`src/rtl/instr_sequencer.sv`:
```
// ============================================================================
// Module      : instr_sequencer
// Description : Multi-cycle fetch/decode/execute/write-back control sequencer
//               with program counter, condition flags and halt/run control.
// Revision    : 1.0 - initial release
// ============================================================================
`default_nettype none

module instr_sequencer #(
  parameter int PC_WIDTH = 16
) (
  input  logic                clk,
  input  logic                rst_n,
  input  logic                run,
  output logic                imem_req,
  output logic [PC_WIDTH-1:0] imem_addr,
  input  logic                imem_ack,
  input  logic [31:0]         imem_rdata,
  output logic [31:0]         instr,
  input  logic [1:0]          operation,
  input  logic [2:0]          jump_instruction,
  input  logic [2:0]          jump_offset,
  input  logic                alu_zero,
  input  logic                alu_neg,
  output logic                alu_en,
  output logic                rf_we,
  output logic [PC_WIDTH-1:0] pc,
  output logic                halt,
  output logic                busy
);

  typedef enum logic [2:0] {
    IDLE      = 3'd0,
    FETCH     = 3'd1,
    DECODE    = 3'd2,
    EXECUTE   = 3'd3,
    WRITEBACK = 3'd4,
    HALT      = 3'd5
  } seqState_t;

  localparam logic [1:0] c_opAlu   = 2'b00;
  localparam logic [1:0] c_opShift = 2'b01;
  localparam logic [1:0] c_opJump  = 2'b10;

  seqState_t           r_state;
  seqState_t           w_nextState;
  logic [PC_WIDTH-1:0] r_pc;
  logic [31:0]         r_instr;
  logic                r_flagZ;
  logic                r_flagN;
  logic                r_imemReq;
  logic                r_aluEn;
  logic                r_rfWe;
  logic                r_halt;
  logic                r_busy;
  logic                w_jumpTaken;
  logic [PC_WIDTH-1:0] w_pcInc;
  logic [PC_WIDTH-1:0] w_offsetExt;

  assign w_pcInc     = r_pc + {{(PC_WIDTH-1){1'b0}}, 1'b1};
  assign w_offsetExt = {{(PC_WIDTH-3){jump_offset[2]}}, jump_offset};

  // Conditions read the registered flags, so a jump sees the last write-back.
  always_comb begin
    w_jumpTaken = 1'b0;
    case (jump_instruction)
      3'b001:  w_jumpTaken = 1'b1;
      3'b010:  w_jumpTaken = r_flagZ;
      3'b011:  w_jumpTaken = !r_flagZ;
      3'b100:  w_jumpTaken = r_flagN;
      3'b101:  w_jumpTaken = !r_flagN;
      default: w_jumpTaken = 1'b0;
    endcase
  end

  always_comb begin
    w_nextState = r_state;
    case (r_state)
      IDLE:      w_nextState = run ? FETCH : IDLE;
      FETCH:     w_nextState = imem_ack ? DECODE : FETCH;
      DECODE:    w_nextState = EXECUTE;
      EXECUTE: begin
        case (operation)
          c_opAlu, c_opShift: w_nextState = WRITEBACK;
          c_opJump:           w_nextState = FETCH;
          default:            w_nextState = HALT;
        endcase
      end
      WRITEBACK: w_nextState = FETCH;
      HALT:      w_nextState = run ? FETCH : HALT;
      default:   w_nextState = IDLE;
    endcase
  end

  // Strobes are registered from the next state so they line up with it.
  always_ff @(posedge clk or negedge rst_n) begin
    if (!rst_n) begin
      r_state   <= IDLE;
      r_pc      <= '0;
      r_instr   <= '0;
      r_flagZ   <= 1'b0;
      r_flagN   <= 1'b0;
      r_imemReq <= 1'b0;
      r_aluEn   <= 1'b0;
      r_rfWe    <= 1'b0;
      r_halt    <= 1'b0;
      r_busy    <= 1'b0;
    end else begin
      r_state   <= w_nextState;
      r_imemReq <= (w_nextState == FETCH);
      r_aluEn   <= (w_nextState == EXECUTE);
      r_rfWe    <= (w_nextState == WRITEBACK);
      r_halt    <= (w_nextState == HALT);
      r_busy    <= (w_nextState == FETCH) || (w_nextState == DECODE) ||
                   (w_nextState == EXECUTE) || (w_nextState == WRITEBACK);

      if (r_state == FETCH && imem_ack) begin
        r_instr <= imem_rdata;
      end

      if (r_state == EXECUTE) begin
        if (operation == c_opJump) begin
          r_pc <= w_jumpTaken ? (r_pc + w_offsetExt) : w_pcInc;
        end else if (operation == 2'b11) begin
          r_pc <= w_pcInc;
        end
      end

      if (r_state == WRITEBACK) begin
        r_pc    <= w_pcInc;
        r_flagZ <= alu_zero;
        r_flagN <= alu_neg;
      end
    end
  end

  assign imem_req  = r_imemReq;
  assign imem_addr = r_pc;
  assign pc        = r_pc;
  assign instr     = r_instr;
  assign alu_en    = r_aluEn;
  assign rf_we     = r_rfWe;
  assign halt      = r_halt;
  assign busy      = r_busy;

endmodule

`default_nettype wire
```
`config.mk`:
```
export PLATFORM = ihp-sg13g2
export DESIGN_NAME = instr_sequencer
export DESIGN_NICKNAME = d
export VERILOG_FILES = /design/src/rtl/instr_sequencer.sv
export SDC_FILE = /design/constraint.sdc
export NUM_CORES = 1
export LEC_CHECK = 0
export BUFFER_PORTS_ARGS = -buffer_cell sg13g2_buf_2
export CAP_MARGIN = 0
export CORE_ASPECT_RATIO = 1.75
export CORE_MARGIN = 18
export CORE_UTILIZATION = 50
export DETAILED_ROUTE_END_ITERATION = 7
export PLACE_DENSITY = 0.77
export SLEW_MARGIN = 20
export SYNTH_ARGS = -nofsm -noshare
export SYNTH_HDL_FRONTEND = slang
export SYNTH_SLANG_ARGS = --single-unit
```
`constraint.sdc`:
```
create_clock -name clk -period 3.7 [get_ports clk]
set_input_delay 0 -clock clk [delete_from_list [all_inputs] [get_ports clk]]
set_output_delay 0 -clock clk [all_outputs]
set_load 0.02 [all_outputs]
```
Word-level counts from Yosys, hierarchy flattened. Index checks and enable logic that the tools add are counted.

$add $sub $neg: 2. Equality and inequality tests: 18. Muxes and demuxes: 11. Reductions and logical operators: 12.

Operator list (number): 2-to-1 mux 16 bit (5); == test 3 x 2 -> 1 bit, second input constant (6); == test 3 bit, second input constant (6); case mux 3 bit (6 select lines) (1); adder 16 x 1 -> 16 bit, second input constant (1); adder 16 bit (1); == test 3 x 1 -> 1 bit, second input constant (3); case mux 3 bit (2 select lines) (1); case mux 1 bit (5 select lines) (1); == test 2 bit, second input constant (2); zero test 3 bit (1); logical OR 1 bit (3); 2-to-1 mux 3 bit (1); nonzero test 3 bit (1); == test 2 x 1 -> 1 bit, second input constant (1); zero test 1 bit (2); zero test 2 bit (1); 2-to-1 mux 2 bit (1); AND reduction 2 bit (1); nonzero test 2 bit (1); OR reduction 2 bit (1); logical AND 1 bit (1); 2-to-1 mux 1 bit (1).

Register bits after elaboration: 58. Input port bits: 46. Output and inout port bits: 69. Logic and storage cells: 53.

Longest topological paths before layout. Gate-level depths: netlist of the first run.

Depth after elaboration: 8. Gate-level depth with buffers: 8. Gate-level depth less buffers: 6.

Least setup slack after synthesis of the first run. No wires, ideal clock.

Kind: reg2reg. From: reg r_pc[0] (netlist: imem_addr[0]). To: reg r_pc[15] (netlist: imem_addr[15]). Setup time: 0.121 ns. Data arrival time: 1.124 ns. Required time: 3.579 ns. Setup slack: 2.455 ns. Stages on the path, launching flop included: 9. Cells stage by stage: dfrbpq_1 > buf_8 > a22oi_1 > or2_1 > buf_8 > nand4_1 > o21ai_1 > mux2_1 > nand4_1.

Word-level cells in the longest chain between the ends: 5.

RTL lines: start, declared (RTL line 47) `logic [PC_WIDTH-1:0] r_pc;`; start signal, assigned (RTL line 123) `r_pc <= w_jumpTaken ? (r_pc + w_offsetExt) : w_pcInc;`; start signal, assigned (RTL line 125) `r_pc <= w_pcInc;`; start signal, assigned (RTL line 130) `r_pc <= w_pcInc;`; adder 16 x 1 -> 16 bit or adder 16 bit (tied branches) (RTL line 60, 123); 2-to-1 mux 16 bit, on equally long branches (RTL line 124, 123); 2-to-1 mux 16 bit (RTL line 122) `if (operation == c_opJump) begin`; 2-to-1 mux 16 bit (RTL line 121) `if (r_state == EXECUTE) begin`; 2-to-1 mux 16 bit * (RTL line 129) `if (r_state == WRITEBACK) begin`.

Every way passes the cells marked *; elsewhere a longest branch is shown, timed or not. The select of a mux whose other input is x is not followed. A chain may end at the register's enable or synchronous reset.

Worst setup path in the final report of the first run.
From: reg r_flagZ. To: reg r_pc[8] (netlist: imem_addr[8]).

Word-level cells in the longest chain between the ends: 6.

RTL lines: start, declared (RTL line 49) `logic r_flagZ;`; start signal, assigned (RTL line 131) `r_flagZ <= alu_zero;`; zero test 1 bit (RTL line 69) `3'b011: w_jumpTaken = !r_flagZ;`; case mux 1 bit (5 select lines) * (RTL line 66) `case (jump_instruction)`; 2-to-1 mux 16 bit * (RTL line 123); 2-to-1 mux 16 bit * (RTL line 122); 2-to-1 mux 16 bit * (RTL line 121); 2-to-1 mux 16 bit * (RTL line 129).

Marks and branches as above.

==> results of run 1 <==
==> layer usage <==
layer / vias up / part of all wire [%]
Metal5: - / 0
Metal4: 0 / 4.0
Metal3: 84 / 41
Metal2: 1321 / 55
Metal1: 1441 / -
==> final timing paths <==
kind / start / end / slack [ns] / cells after the start
worst max-delay path: r_flagZ / imem_addr[8] / 2.08 / 8
worst min-delay path: run / rf_we / 0.02 / 5
worst max register to register: r_flagZ / imem_addr[8] / 2.08 / 8
worst min register to register: instr[7] / instr[7] / 0.32 / 1
max in group asynchronous: rst_n / imem_addr[10] / 2.95 / 4
min in group asynchronous: rst_n / imem_addr[2] / 0.23 / 2
==> power groups by stage <==
stage	Combinational, mW	Sequential, mW	Clock (mW)
detailed placement	0.901	1.35	0
CTS	0.931	1.35	0.523
global route	1.01	1.38	0.556
floorplan	0.457	1.47	0
global placement	0.897	1.34	0
finish	0.932	1.36	0.517
==> cells in the mapped netlist, drive strengths merged, types with 3 or more instances <==
master and n:
nor2 14, xnor2 13, dfrbpq 58, a21oi 10, a22oi 3, nor3 12, mux2 38, o21ai 17
a221oi 4, nand4 10, nor2b 8, nand3b 4, inv 6, or2 5, buf 35, or3 3
nand2b 8, nor4 13, and4 4, nand2 14, nand3 13
==> state kept, by name, summed over array words and instances (netlist names) <==
register / count
halt: 1
r_state: 3
rf_we: 1
r_flagN: 1
imem_addr: 16
r_flagZ: 1
instr: 32
alu_en: 1
busy: 1
imem_req: 1
==> critical path, stage by stage (launching register included) <==
cell      delay, ns
dfrbpq_1       0.20
nand3b_1       0.12
a21o_1         0.14
a221oi_1       0.29
buf_1          0.21
buf_1          0.17
nor4_1         0.09
nor3_1         0.15
xnor2_1        0.12
==> what timing repair did <==
action / CTS / global route
resized for setup: 0 / 0
hold buffers: 37 / 0
hold endpoints to repair: 39 / 0
==> through the flow <==
stage	total power [mW]	utilization (%)	cells	hold WS, ns	setup WS, ns
2_1_floorplan	1.93	-	300	0.0970	2.46
3_3_place_gp	2.24	60.1	409	0.193	2.17
3_5_place_dp	2.25	60.1	409	0.195	2.12
4_1_cts	2.80	69.6	469	0.00740	2.09
5_1_grt	2.94	69.6	469	0.00652	1.96
6_report	2.81	69.6	469	0.0196	2.08
==> cell families after synthesis <==
kind of cell	count (synthesis)	synth area share [%]
compound gates	36	6.47
simple gates	112	19.4
buf+inv	41	6.93
xor+xnor	15	3.90
mux	38	12.4
flops	58	50.9
==> cell type report <==
cell class	instances	area, um2	area share (%)
clock buffers	17	392	5.22
inverters	6	32.7	0.435
clock inverters	6	32.7	0.435
flip-flops and latches	58	2840	37.9
repair buffers	181	1860	24.7
multi-input cells	201	2350	31.3
==> layout by cell type (no fill, tap or decap), types with 8 or more instances in the layout <==
| master | n |
|---|---|
| o21ai_1 | 17 |
| nor2_1 | 12 |
| nand3_1 | 13 |
| nor4_1 | 13 |
| nand4_1 | 10 |
| xnor2_1 | 13 |
| mux2_1 | 38 |
| inv_1 | 12 |
| nor3_1 | 12 |
| nand2b_1 | 8 |
| dlygate4sd3_1 | 37 |
| a21oi_1 | 10 |
| buf_8 | 16 |
| nand2_1 | 14 |
| buf_2 | 114 |
| nor2b_1 | 8 |
| buf_1 | 30 |
| dfrbpq_1 | 58 |
==> results.sh, run 1 <==
export IMPL_status="complete, but fails checks"
export IMPL_violations="max-fanout violations"
export IMPL_yosysSeqAreaShare_pct=50.9
export IMPL_ys_seq_elements=58
export IMPL_place_gp_congestion=0.592
export IMPL_fmax_mhz=617
export IMPL_synth_distinct_cells=32
export IMPL_cp_required_ns=3.90
export IMPL_p_per_area_mw_per_mm2=374
export IMPL_skew_ns=0.00322
export IMPL_switching_share_pct=29.5
export IMPL_first_global_vias=2924
export IMPL_gr_total_overflow=0
export IMPL_path_clk_slew_ns=0.03
export IMPL_core_region_area_mm2=0.0108
export IMPL_comb_power_share_pct=33.2
export IMPL_worstSetupEndpointType="flip-flop"
export IMPL_grt_setup_unrepaired="no"
export IMPL_cts_inserted_buffers=17
export IMPL_placed_area_mm2=0.00648
export IMPL_drv_fanout=1
export IMPL_die_area_mm2=0.0204
export IMPL_firstDrtPassIters=4
export IMPL_synth_nets=346
export IMPL_insertion_delay_ns=0.33
export IMPL_cts_root_buf="buf_4"
export IMPL_io_buffer_count=114
export IMPL_grt_max_degree=17
export IMPL_hold_viol_final=0
export IMPL_use_metal3_pct=13.8
export IMPL_slew_headroom_pct=85.3
export IMPL_n_antenna_cell=0
export IMPL_metal4_length_um=556
export IMPL_worstMarginPinSlew_ns=0.367
export IMPL_crit_arrival_ns=1.82
export IMPL_grt_pass1_wl_um=21600
export IMPL_postCtsSetupBuffers=0
export IMPL_cts_num_sinks=58
export IMPL_avgViaCountPerCell=6.07
export IMPL_netlist_instances=300
export IMPL_maxCapViolations=0
export IMPL_power_net_switching_mw=0.827
export IMPL_drtIter0Drc=199
export IMPL_grt_use_metal2_pct=26.6
export IMPL_pwr_share_seq_pct=48.4
export IMPL_layout_nets=511
export IMPL_start_util_pct=51.8
export IMPL_ant_nets=0
export IMPL_dominantRegCellSynth="dfrbpq_1"
export IMPL_ys_top_cells_by_area="dfrbpq_1 (51%), mux2_1 (12%), xnor2_1 (3.4%)"
export IMPL_crit_path_start_kind="flip-flop"
export IMPL_setup_tns_final_ns=0
export IMPL_crit_type="flip-flop to flip-flop"
export IMPL_num_fill_cells=466
export IMPL_vdd_drop_max_v=0.00277
export IMPL_metal4_usage_pct=0.630
export IMPL_yosys_warnings=1
export IMPL_clk_path_buf_depth=2
export IMPL_metal2_length_um=7620
export IMPL_avgSynthCellArea_um2=18.6
export IMPL_num_vias=2846
export IMPL_dieWidth_um=116
export IMPL_grt_usage_pct=9.81
export IMPL_crit_fanout=6
export IMPL_wl_metal3_um=5760
export IMPL_grt_busiest_layer="Metal2"
export IMPL_timing_final_crit_share_pct=43.8
export IMPL_p_clk_share_pct=18.4
export IMPL_fin_crit_ns=1.62
export IMPL_syn_area_mm2=0.00558
export IMPL_wire_per_inst_um=29.7
export IMPL_io_pin_count=115
export IMPL_drcViolationCount=0
export IMPL_num_rows=36
export IMPL_yosys_area_top_type_share_pct=50.9
export IMPL_antenna_found_initial=0
export IMPL_yosys_area_top_type="dfrbpq_1"
export IMPL_fin_area_mm2=0.00750
export IMPL_cts_max_level=4
export IMPL_cts_tree="done"
export IMPL_wl_um=13900
export IMPL_drive_gt1_share_pct=29.0
export IMPL_slew_viol_final=0
export IMPL_hold_path_class="primary input to flip-flop"
export IMPL_setup_viol=0
export IMPL_fp_dieH_um=176
export IMPL_nWellTaps=0
export IMPL_power_leakage_nw=272
export IMPL_syn2layout_area_growth_pct=34.5
export IMPL_dp_hpwl_um=9640
export IMPL_internal_power_mw=1.98
Note: power is estimated with default switching activity, not from simulation.
==> run 2, diff against run 1 <==
==> constraint.sdc (replaced) <==
create_clock -name clk -period 1.55 [get_ports clk]
set_input_delay 0 -clock clk [delete_from_list [all_inputs] [get_ports clk]]
set_output_delay 0 -clock clk [all_outputs]
set_load 0.02 [all_outputs]
==> run 2 against run 1 <==
  * The run still ends with max-fanout violations unresolved
  * Highest routed layer unchanged
  * Non-clock buffer count grew 11
  * Sequential power grew 140%
  * Worst setup slack lost 1.9 ns
==> results.sh, run 2 (same netlist as run 1, synthesis figures left out) <==
export IMPL_drcViolationCount=0
export IMPL_crit_fanout=8
export IMPL_path_clk_slew_ns=0.03
export IMPL_top_layer="Metal4"
export IMPL_antenna_found_initial=0
export IMPL_cp_required_ns=1.75
export IMPL_setup_tns_final_ns=0
export IMPL_maxCapViolations=0
export IMPL_clk_path_buf_depth=2
export IMPL_layout_nets=522
export IMPL_largest_reg_flops=32
export IMPL_slew_viol_final=0
export IMPL_wire_per_inst_um=30.4
export IMPL_rr_worst_depth=6
export IMPL_r2r_end="imem_addr[3]"
export IMPL_wl_um=14600
export IMPL_gr_total_overflow=0
export IMPL_cp_startpoint="r_state[0]"
export IMPL_hold_path_class="primary input to flip-flop"
export IMPL_start_util_pct=51.8
export IMPL_nWellTaps=0
export IMPL_dp_slack_ns=0.108
export IMPL_first_global_vias=2857
export IMPL_metal2_length_um=8120
export IMPL_cts_tree="done"
export IMPL_post_place_cells=418
export IMPL_p_per_area_mw_per_mm2=895
export IMPL_avgViaCountPerCell=6.19
export IMPL_num_vias=2970
export IMPL_cts_num_sinks=58
export IMPL_num_rows=36
export IMPL_layout_commonest_cell="buf_2"
export IMPL_crit_type="flip-flop to flip-flop"
export IMPL_grt_max_degree=17
export IMPL_crit_path_start_kind="flip-flop"
export IMPL_endpoint="imem_addr[3]"
export IMPL_power_mw=6.82
export IMPL_dieWidth_um=116
export IMPL_vdd_drop_max_v=0.00460
export IMPL_power_leakage_nw=268
export IMPL_metal4_length_um=548
export IMPL_place_gp_congestion=0.591
export IMPL_stdcell_count=480
export IMPL_fin_crit_ns=1.39
export IMPL_crit_arrival_ns=1.59
export IMPL_wl_metal3_um=5910
export IMPL_worstMarginPinSlew_ns=0.398
export IMPL_drv_fanout=1
export IMPL_cts_inserted_buffers=17
export IMPL_drive_gt1_share_pct=29.4
export IMPL_hold_viol_final=0
export IMPL_io_pin_count=115
export IMPL_timing_final_crit_share_pct=89.8
export IMPL_dp_hpwl_um=9930
export IMPL_grt_pass1_wl_um=21600
export IMPL_final_cell_mix="buf_2 (116), dfrbpq_1 (58), mux2_1 (38), buf_1 (37), dlygate4sd3_1 (36)"
export IMPL_slew_headroom_pct=84.1
export IMPL_fin_area_mm2=0.00762
export IMPL_grt_usage_pct=9.86
export IMPL_firstDrtPassIters=4
export IMPL_fin_ws_ns=0.158
export IMPL_reg2reg_from="r_state[0]"
export IMPL_ant_nets=0
export IMPL_drtIter0Drc=198
export IMPL_io_buffer_count=114
export IMPL_n_antenna_cell=0
export IMPL_fmax_mhz=718
export IMPL_setup_viol=0
export IMPL_skew_ns=0.00371
export IMPL_violations="max-fanout violations"
export IMPL_fp_dieH_um=176
export IMPL_r2r_slack_ns=0.16
export IMPL_insertion_delay_ns=0.33
export IMPL_die_area_mm2=0.0204
export IMPL_status="complete, but fails checks"
export IMPL_cts_max_level=4
export IMPL_cts_root_buf="buf_4"
export IMPL_worstSetupEndpointType="flip-flop"
export IMPL_placed_area_mm2=0.00657
export IMPL_grt_setup_unrepaired="no"
export IMPL_syn2layout_area_growth_pct=36.6
export IMPL_core_region_area_mm2=0.0108
-- run 2: cell count changes in the layout (fill, tap and decap cells not counted) --
cell	previous run	this run
buf_4	1	2
buf_1	30	37
dlygate4sd3_1	37	36
buf_2	114	116
buf_8	16	18
-- run 2: area by class of cell --
class                           count  area [um2]
Fill cell                         453        3160
Sequential cell                    58        2840
Multi-Input combinational cell    201        2350
Timing Repair Buffer              192        1970
Clock buffer                       17         392
Clock inverter                      6        32.7
Inverter                            6        32.7
-- run 2: worst min-delay path by stage --
stage	start	slack [ns]	depth (start not counted)	end
finish	run	0.03	5	halt
floorplan	rst_n	0.1	0	alu_en
detailed placement	imem_rdata[9]	0.19	2	instr[9]
global route	run	0.003	5	rf_we
global placement	imem_rdata[9]	0.19	2	instr[9]
CTS	run	0.007	5	halt
-- run 2: metal layers --
layer   vias up  track usage, %
Metal2     1409            27.4
Metal5        -               0
Metal3      100            13.4
Metal4        0           0.630
Metal1     1461               -
-- run 2: metrics by stage --
| step | utilization, % | hold WS (ns) |
|---|---|---|
| 2_1_floorplan | - | 0.0970 |
| 3_3_place_gp | 60.9 | 0.193 |
| 3_5_place_dp | 60.9 | 0.194 |
| 4_1_cts | 70.3 | 0.00669 |
| 5_1_grt | 70.7 | 0.00262 |
| 6_report | 70.7 | 0.0280 |
-- run 2: timing repair --
item | in CTS | in global routing
endpoints found under the setup margin | 0 | 4
setup buffers | 0 | 3
gates resized for setup | 0 | 0
hold buffers | 36 | 0
hold endpoints to repair | 36 | 0
-- run 2: power breakdown --
part / internal, mW / switching, mW / total, mW
clock: 0.787 / 0.449 / 1.24
combinational: 1.05 / 1.27 / 2.32
sequential: 2.91 / 0.342 / 3.26
total: 4.76 / 2.06 / 6.82
-- run 2: critical path, cell delays in order (launching register included) --
cell	delay [ns]
dfrbpq_1	0.26
nor2_1	0.10
a22oi_1	0.34
buf_1	0.23
nor4_1	0.09
nor3_1	0.14
xnor2_1	0.11
==> run 3, diff against run 2 <==
--- a/config.mk
+++ b/config.mk
@@ -12,6 +12,7 @@
 export CORE_UTILIZATION = 50
 export DETAILED_ROUTE_END_ITERATION = 7
 export PLACE_DENSITY = 0.77
+export RECOVER_POWER = 50
 export SLEW_MARGIN = 20
 export SYNTH_ARGS = -nofsm -noshare
 export SYNTH_HDL_FRONTEND = slang
==> constraint.sdc (replaced) <==
create_clock -name clk -period 1.55 [get_ports clk]
set_input_delay 0 -clock clk [delete_from_list [all_inputs] [get_ports clk]]
set_output_delay 0 -clock clk [all_outputs]
set_load 0.01 [all_outputs]
==> run 3 against run 2 <==
  * The flow still finishes with violations (max-fanout violations)
  * Hold slack gained 0.0033 ns
  * Clock power is essentially flat
  * Critical path type unchanged
  * Cell area shrank 0.83%
  * Flip-flop and latch count is the same
  * Clock skew shrank 0.00062 ns
  * Fmax grew 1.3%
  * Critical path depth grew 1
  * Largest cell class unchanged
  * Routed wire length shrank 0.67%
  * Global-route usage is the same
  * Worst setup slack gained 0.018 ns
  * Largest power group unchanged
  * First-iteration DRC count is the same
==> results.sh, run 3 (same netlist as run 1, synthesis figures left out) <==
export IMPL_setup_viol=0
export IMPL_power_net_switching_mw=1.78
export IMPL_regArea_mm2=0.00284
export IMPL_cp_startpoint="r_flagZ"
export IMPL_worstSetupEndpointType="flip-flop"
export IMPL_grt_setup_unrepaired="no"
export IMPL_maxCapViolations=0
export IMPL_violations="max-fanout violations"
export IMPL_timing_final_crit_share_pct=88.7
export IMPL_firstDrtPassIters=4
export IMPL_post_place_cells=418
export IMPL_fmax_mhz=727
export IMPL_insertion_delay_ns=0.32
export IMPL_final_cell_mix="buf_2 (81), buf_1 (72), dfrbpq_1 (58), mux2_1 (38), dlygate4sd3_1 (36)"
export IMPL_power_mw=6.45
export IMPL_drcViolationCount=0
export IMPL_ant_nets=0
export IMPL_nWellTaps=0
export IMPL_skew_ns=0.00309
export IMPL_gr_total_overflow=0
export IMPL_layout_commonest_cell="buf_2"
export IMPL_power_leakage_nw=266
export IMPL_largest_reg_flops=32
export IMPL_wl_metal3_um=5850
export IMPL_drive_gt1_share_pct=22.1
export IMPL_p_per_area_mw_per_mm2=854
export IMPL_cts_tree="done"
export IMPL_switching_share_pct=27.6
export IMPL_endpoint="imem_addr[1]"
export IMPL_metal2_length_um=7940
export IMPL_worstMarginPinSlew_ns=0.386
export IMPL_grt_usage_pct=9.86
export IMPL_clk_path_buf_depth=2
export IMPL_num_fill_cells=483
export IMPL_cts_inserted_buffers=17
export IMPL_p_clk_share_pct=19.1
export IMPL_cp_required_ns=1.75
export IMPL_internal_power_mw=4.67
export IMPL_avgViaCountPerCell=6.16
export IMPL_multi_input_area_mm2=0.00235
export IMPL_fp_dieH_um=176
export IMPL_num_vias=2955
export IMPL_comb_power_share_pct=30.5
export IMPL_pwr_share_seq_pct=50.4
export IMPL_core_region_area_mm2=0.0108
export IMPL_first_global_vias=2857
export IMPL_hold_path_class="primary input to flip-flop"
export IMPL_drv_fanout=1
export IMPL_place_gp_congestion=0.591
export IMPL_layout_nets=522
export IMPL_wire_per_inst_um=30.2
export IMPL_r2r_slack_ns=0.18
export IMPL_grt_max_degree=17
export IMPL_setup_tns_final_ns=0
export IMPL_n_antenna_cell=0
export IMPL_vdd_drop_max_v=0.00448
export IMPL_start_util_pct=51.8
export IMPL_reg2reg_from="r_flagZ"
export IMPL_syn2layout_area_growth_pct=35.5
export IMPL_io_buffer_count=114
export IMPL_drtIter0Drc=198
export IMPL_status="complete, but fails checks"
export IMPL_metal4_length_um=688
export IMPL_cts_max_level=4
export IMPL_num_rows=36
export IMPL_dieWidth_um=116
export IMPL_grt_pass1_wl_um=21600
export IMPL_r2r_end="imem_addr[1]"
export IMPL_fin_crit_ns=1.37
export IMPL_crit_path_start_kind="flip-flop"
export IMPL_rr_worst_depth=7
export IMPL_cts_num_sinks=58
export IMPL_crit_arrival_ns=1.57
export IMPL_stdcell_count=480
export IMPL_io_pin_count=115
export IMPL_slew_headroom_pct=84.6
export IMPL_crit_fanout=8
export IMPL_worstHoldPathCells=5
export IMPL_dp_hpwl_um=9930
export IMPL_cts_root_buf="buf_4"
export IMPL_slew_viol_final=0
export IMPL_hold_viol_final=0
export IMPL_antenna_found_initial=0
export IMPL_crit_type="flip-flop to flip-flop"
export IMPL_wl_um=14500
export IMPL_die_area_mm2=0.0204
export IMPL_path_clk_slew_ns=0.03
[run 3: cell count changes in the layout (fill, tap and decap cells not counted)]
cell   delta
buf_1    +35
buf_2    -35
[run 3: power by group through the flow]
stage / registers (mW) / logic, mW / clock network (mW)
2_1_floorplan: 3.30 / 1.05 / 0
3_3_place_gp: 3.21 / 1.92 / 0
3_5_place_dp: 3.23 / 1.94 / 0
4_1_cts: 3.22 / 2.02 / 1.23
5_1_grt: 3.30 / 2.14 / 1.32
6_report: 3.25 / 1.97 / 1.23
[run 3: worst min path at each step]
stage	from	end	slack, ns
6_report	run	halt	0.03
5_1_grt	run	rf_we	0.003
4_1_cts	run	halt	0.007
3_5_place_dp	imem_rdata[9]	instr[9]	0.19
3_3_place_gp	imem_rdata[9]	instr[9]	0.19
2_1_floorplan	rst_n	alu_en	0.1
[run 3: layer usage]
layer	GRT usage [%]	share of wire, %
Metal2	27.4	55
Metal4	0.630	4.8
Metal3	13.4	40
Metal5	0	0
[run 3: repair_timing]
action                                  4_1_cts  5_1_grt
gates resized for setup                       0        0
setup buffers                                 0        3
endpoints found under the hold margin        36        0
hold buffers                                 36        0
endpoints found under the setup margin        0        4
[run 3: layout make-up]
class,instances,area share [%]
repair buffers,192,25.2
multi-input cells,201,31.1
flip-flops and latches,58,37.6
clock inverters,6,0.432
inverters,6,0.432
clock buffers,17,5.19
[run 3: through the flow]
stage          util [%]  instance area, um2  hold slack [ns]  setup WS (ns)
3_3_place_gp       60.9                6570            0.193          0.174
5_1_grt            70.1                7560          0.00262         0.0377
2_1_floorplan         -                5580           0.0970          0.342
3_5_place_dp       60.9                6570            0.194          0.108
4_1_cts            70.3                7580          0.00669         0.0930
6_report           70.1                7560           0.0313          0.175
[run 3: critical path, cell delays in order (launching register included)]
cell and delay, ns:
dfrbpq_1 0.19, nand3b_1 0.11, a21o_1 0.14, a221oi_1 0.26, buf_2 0.21, nand3_1 0.10
a21oi_1 0.12, xor2_1 0.12
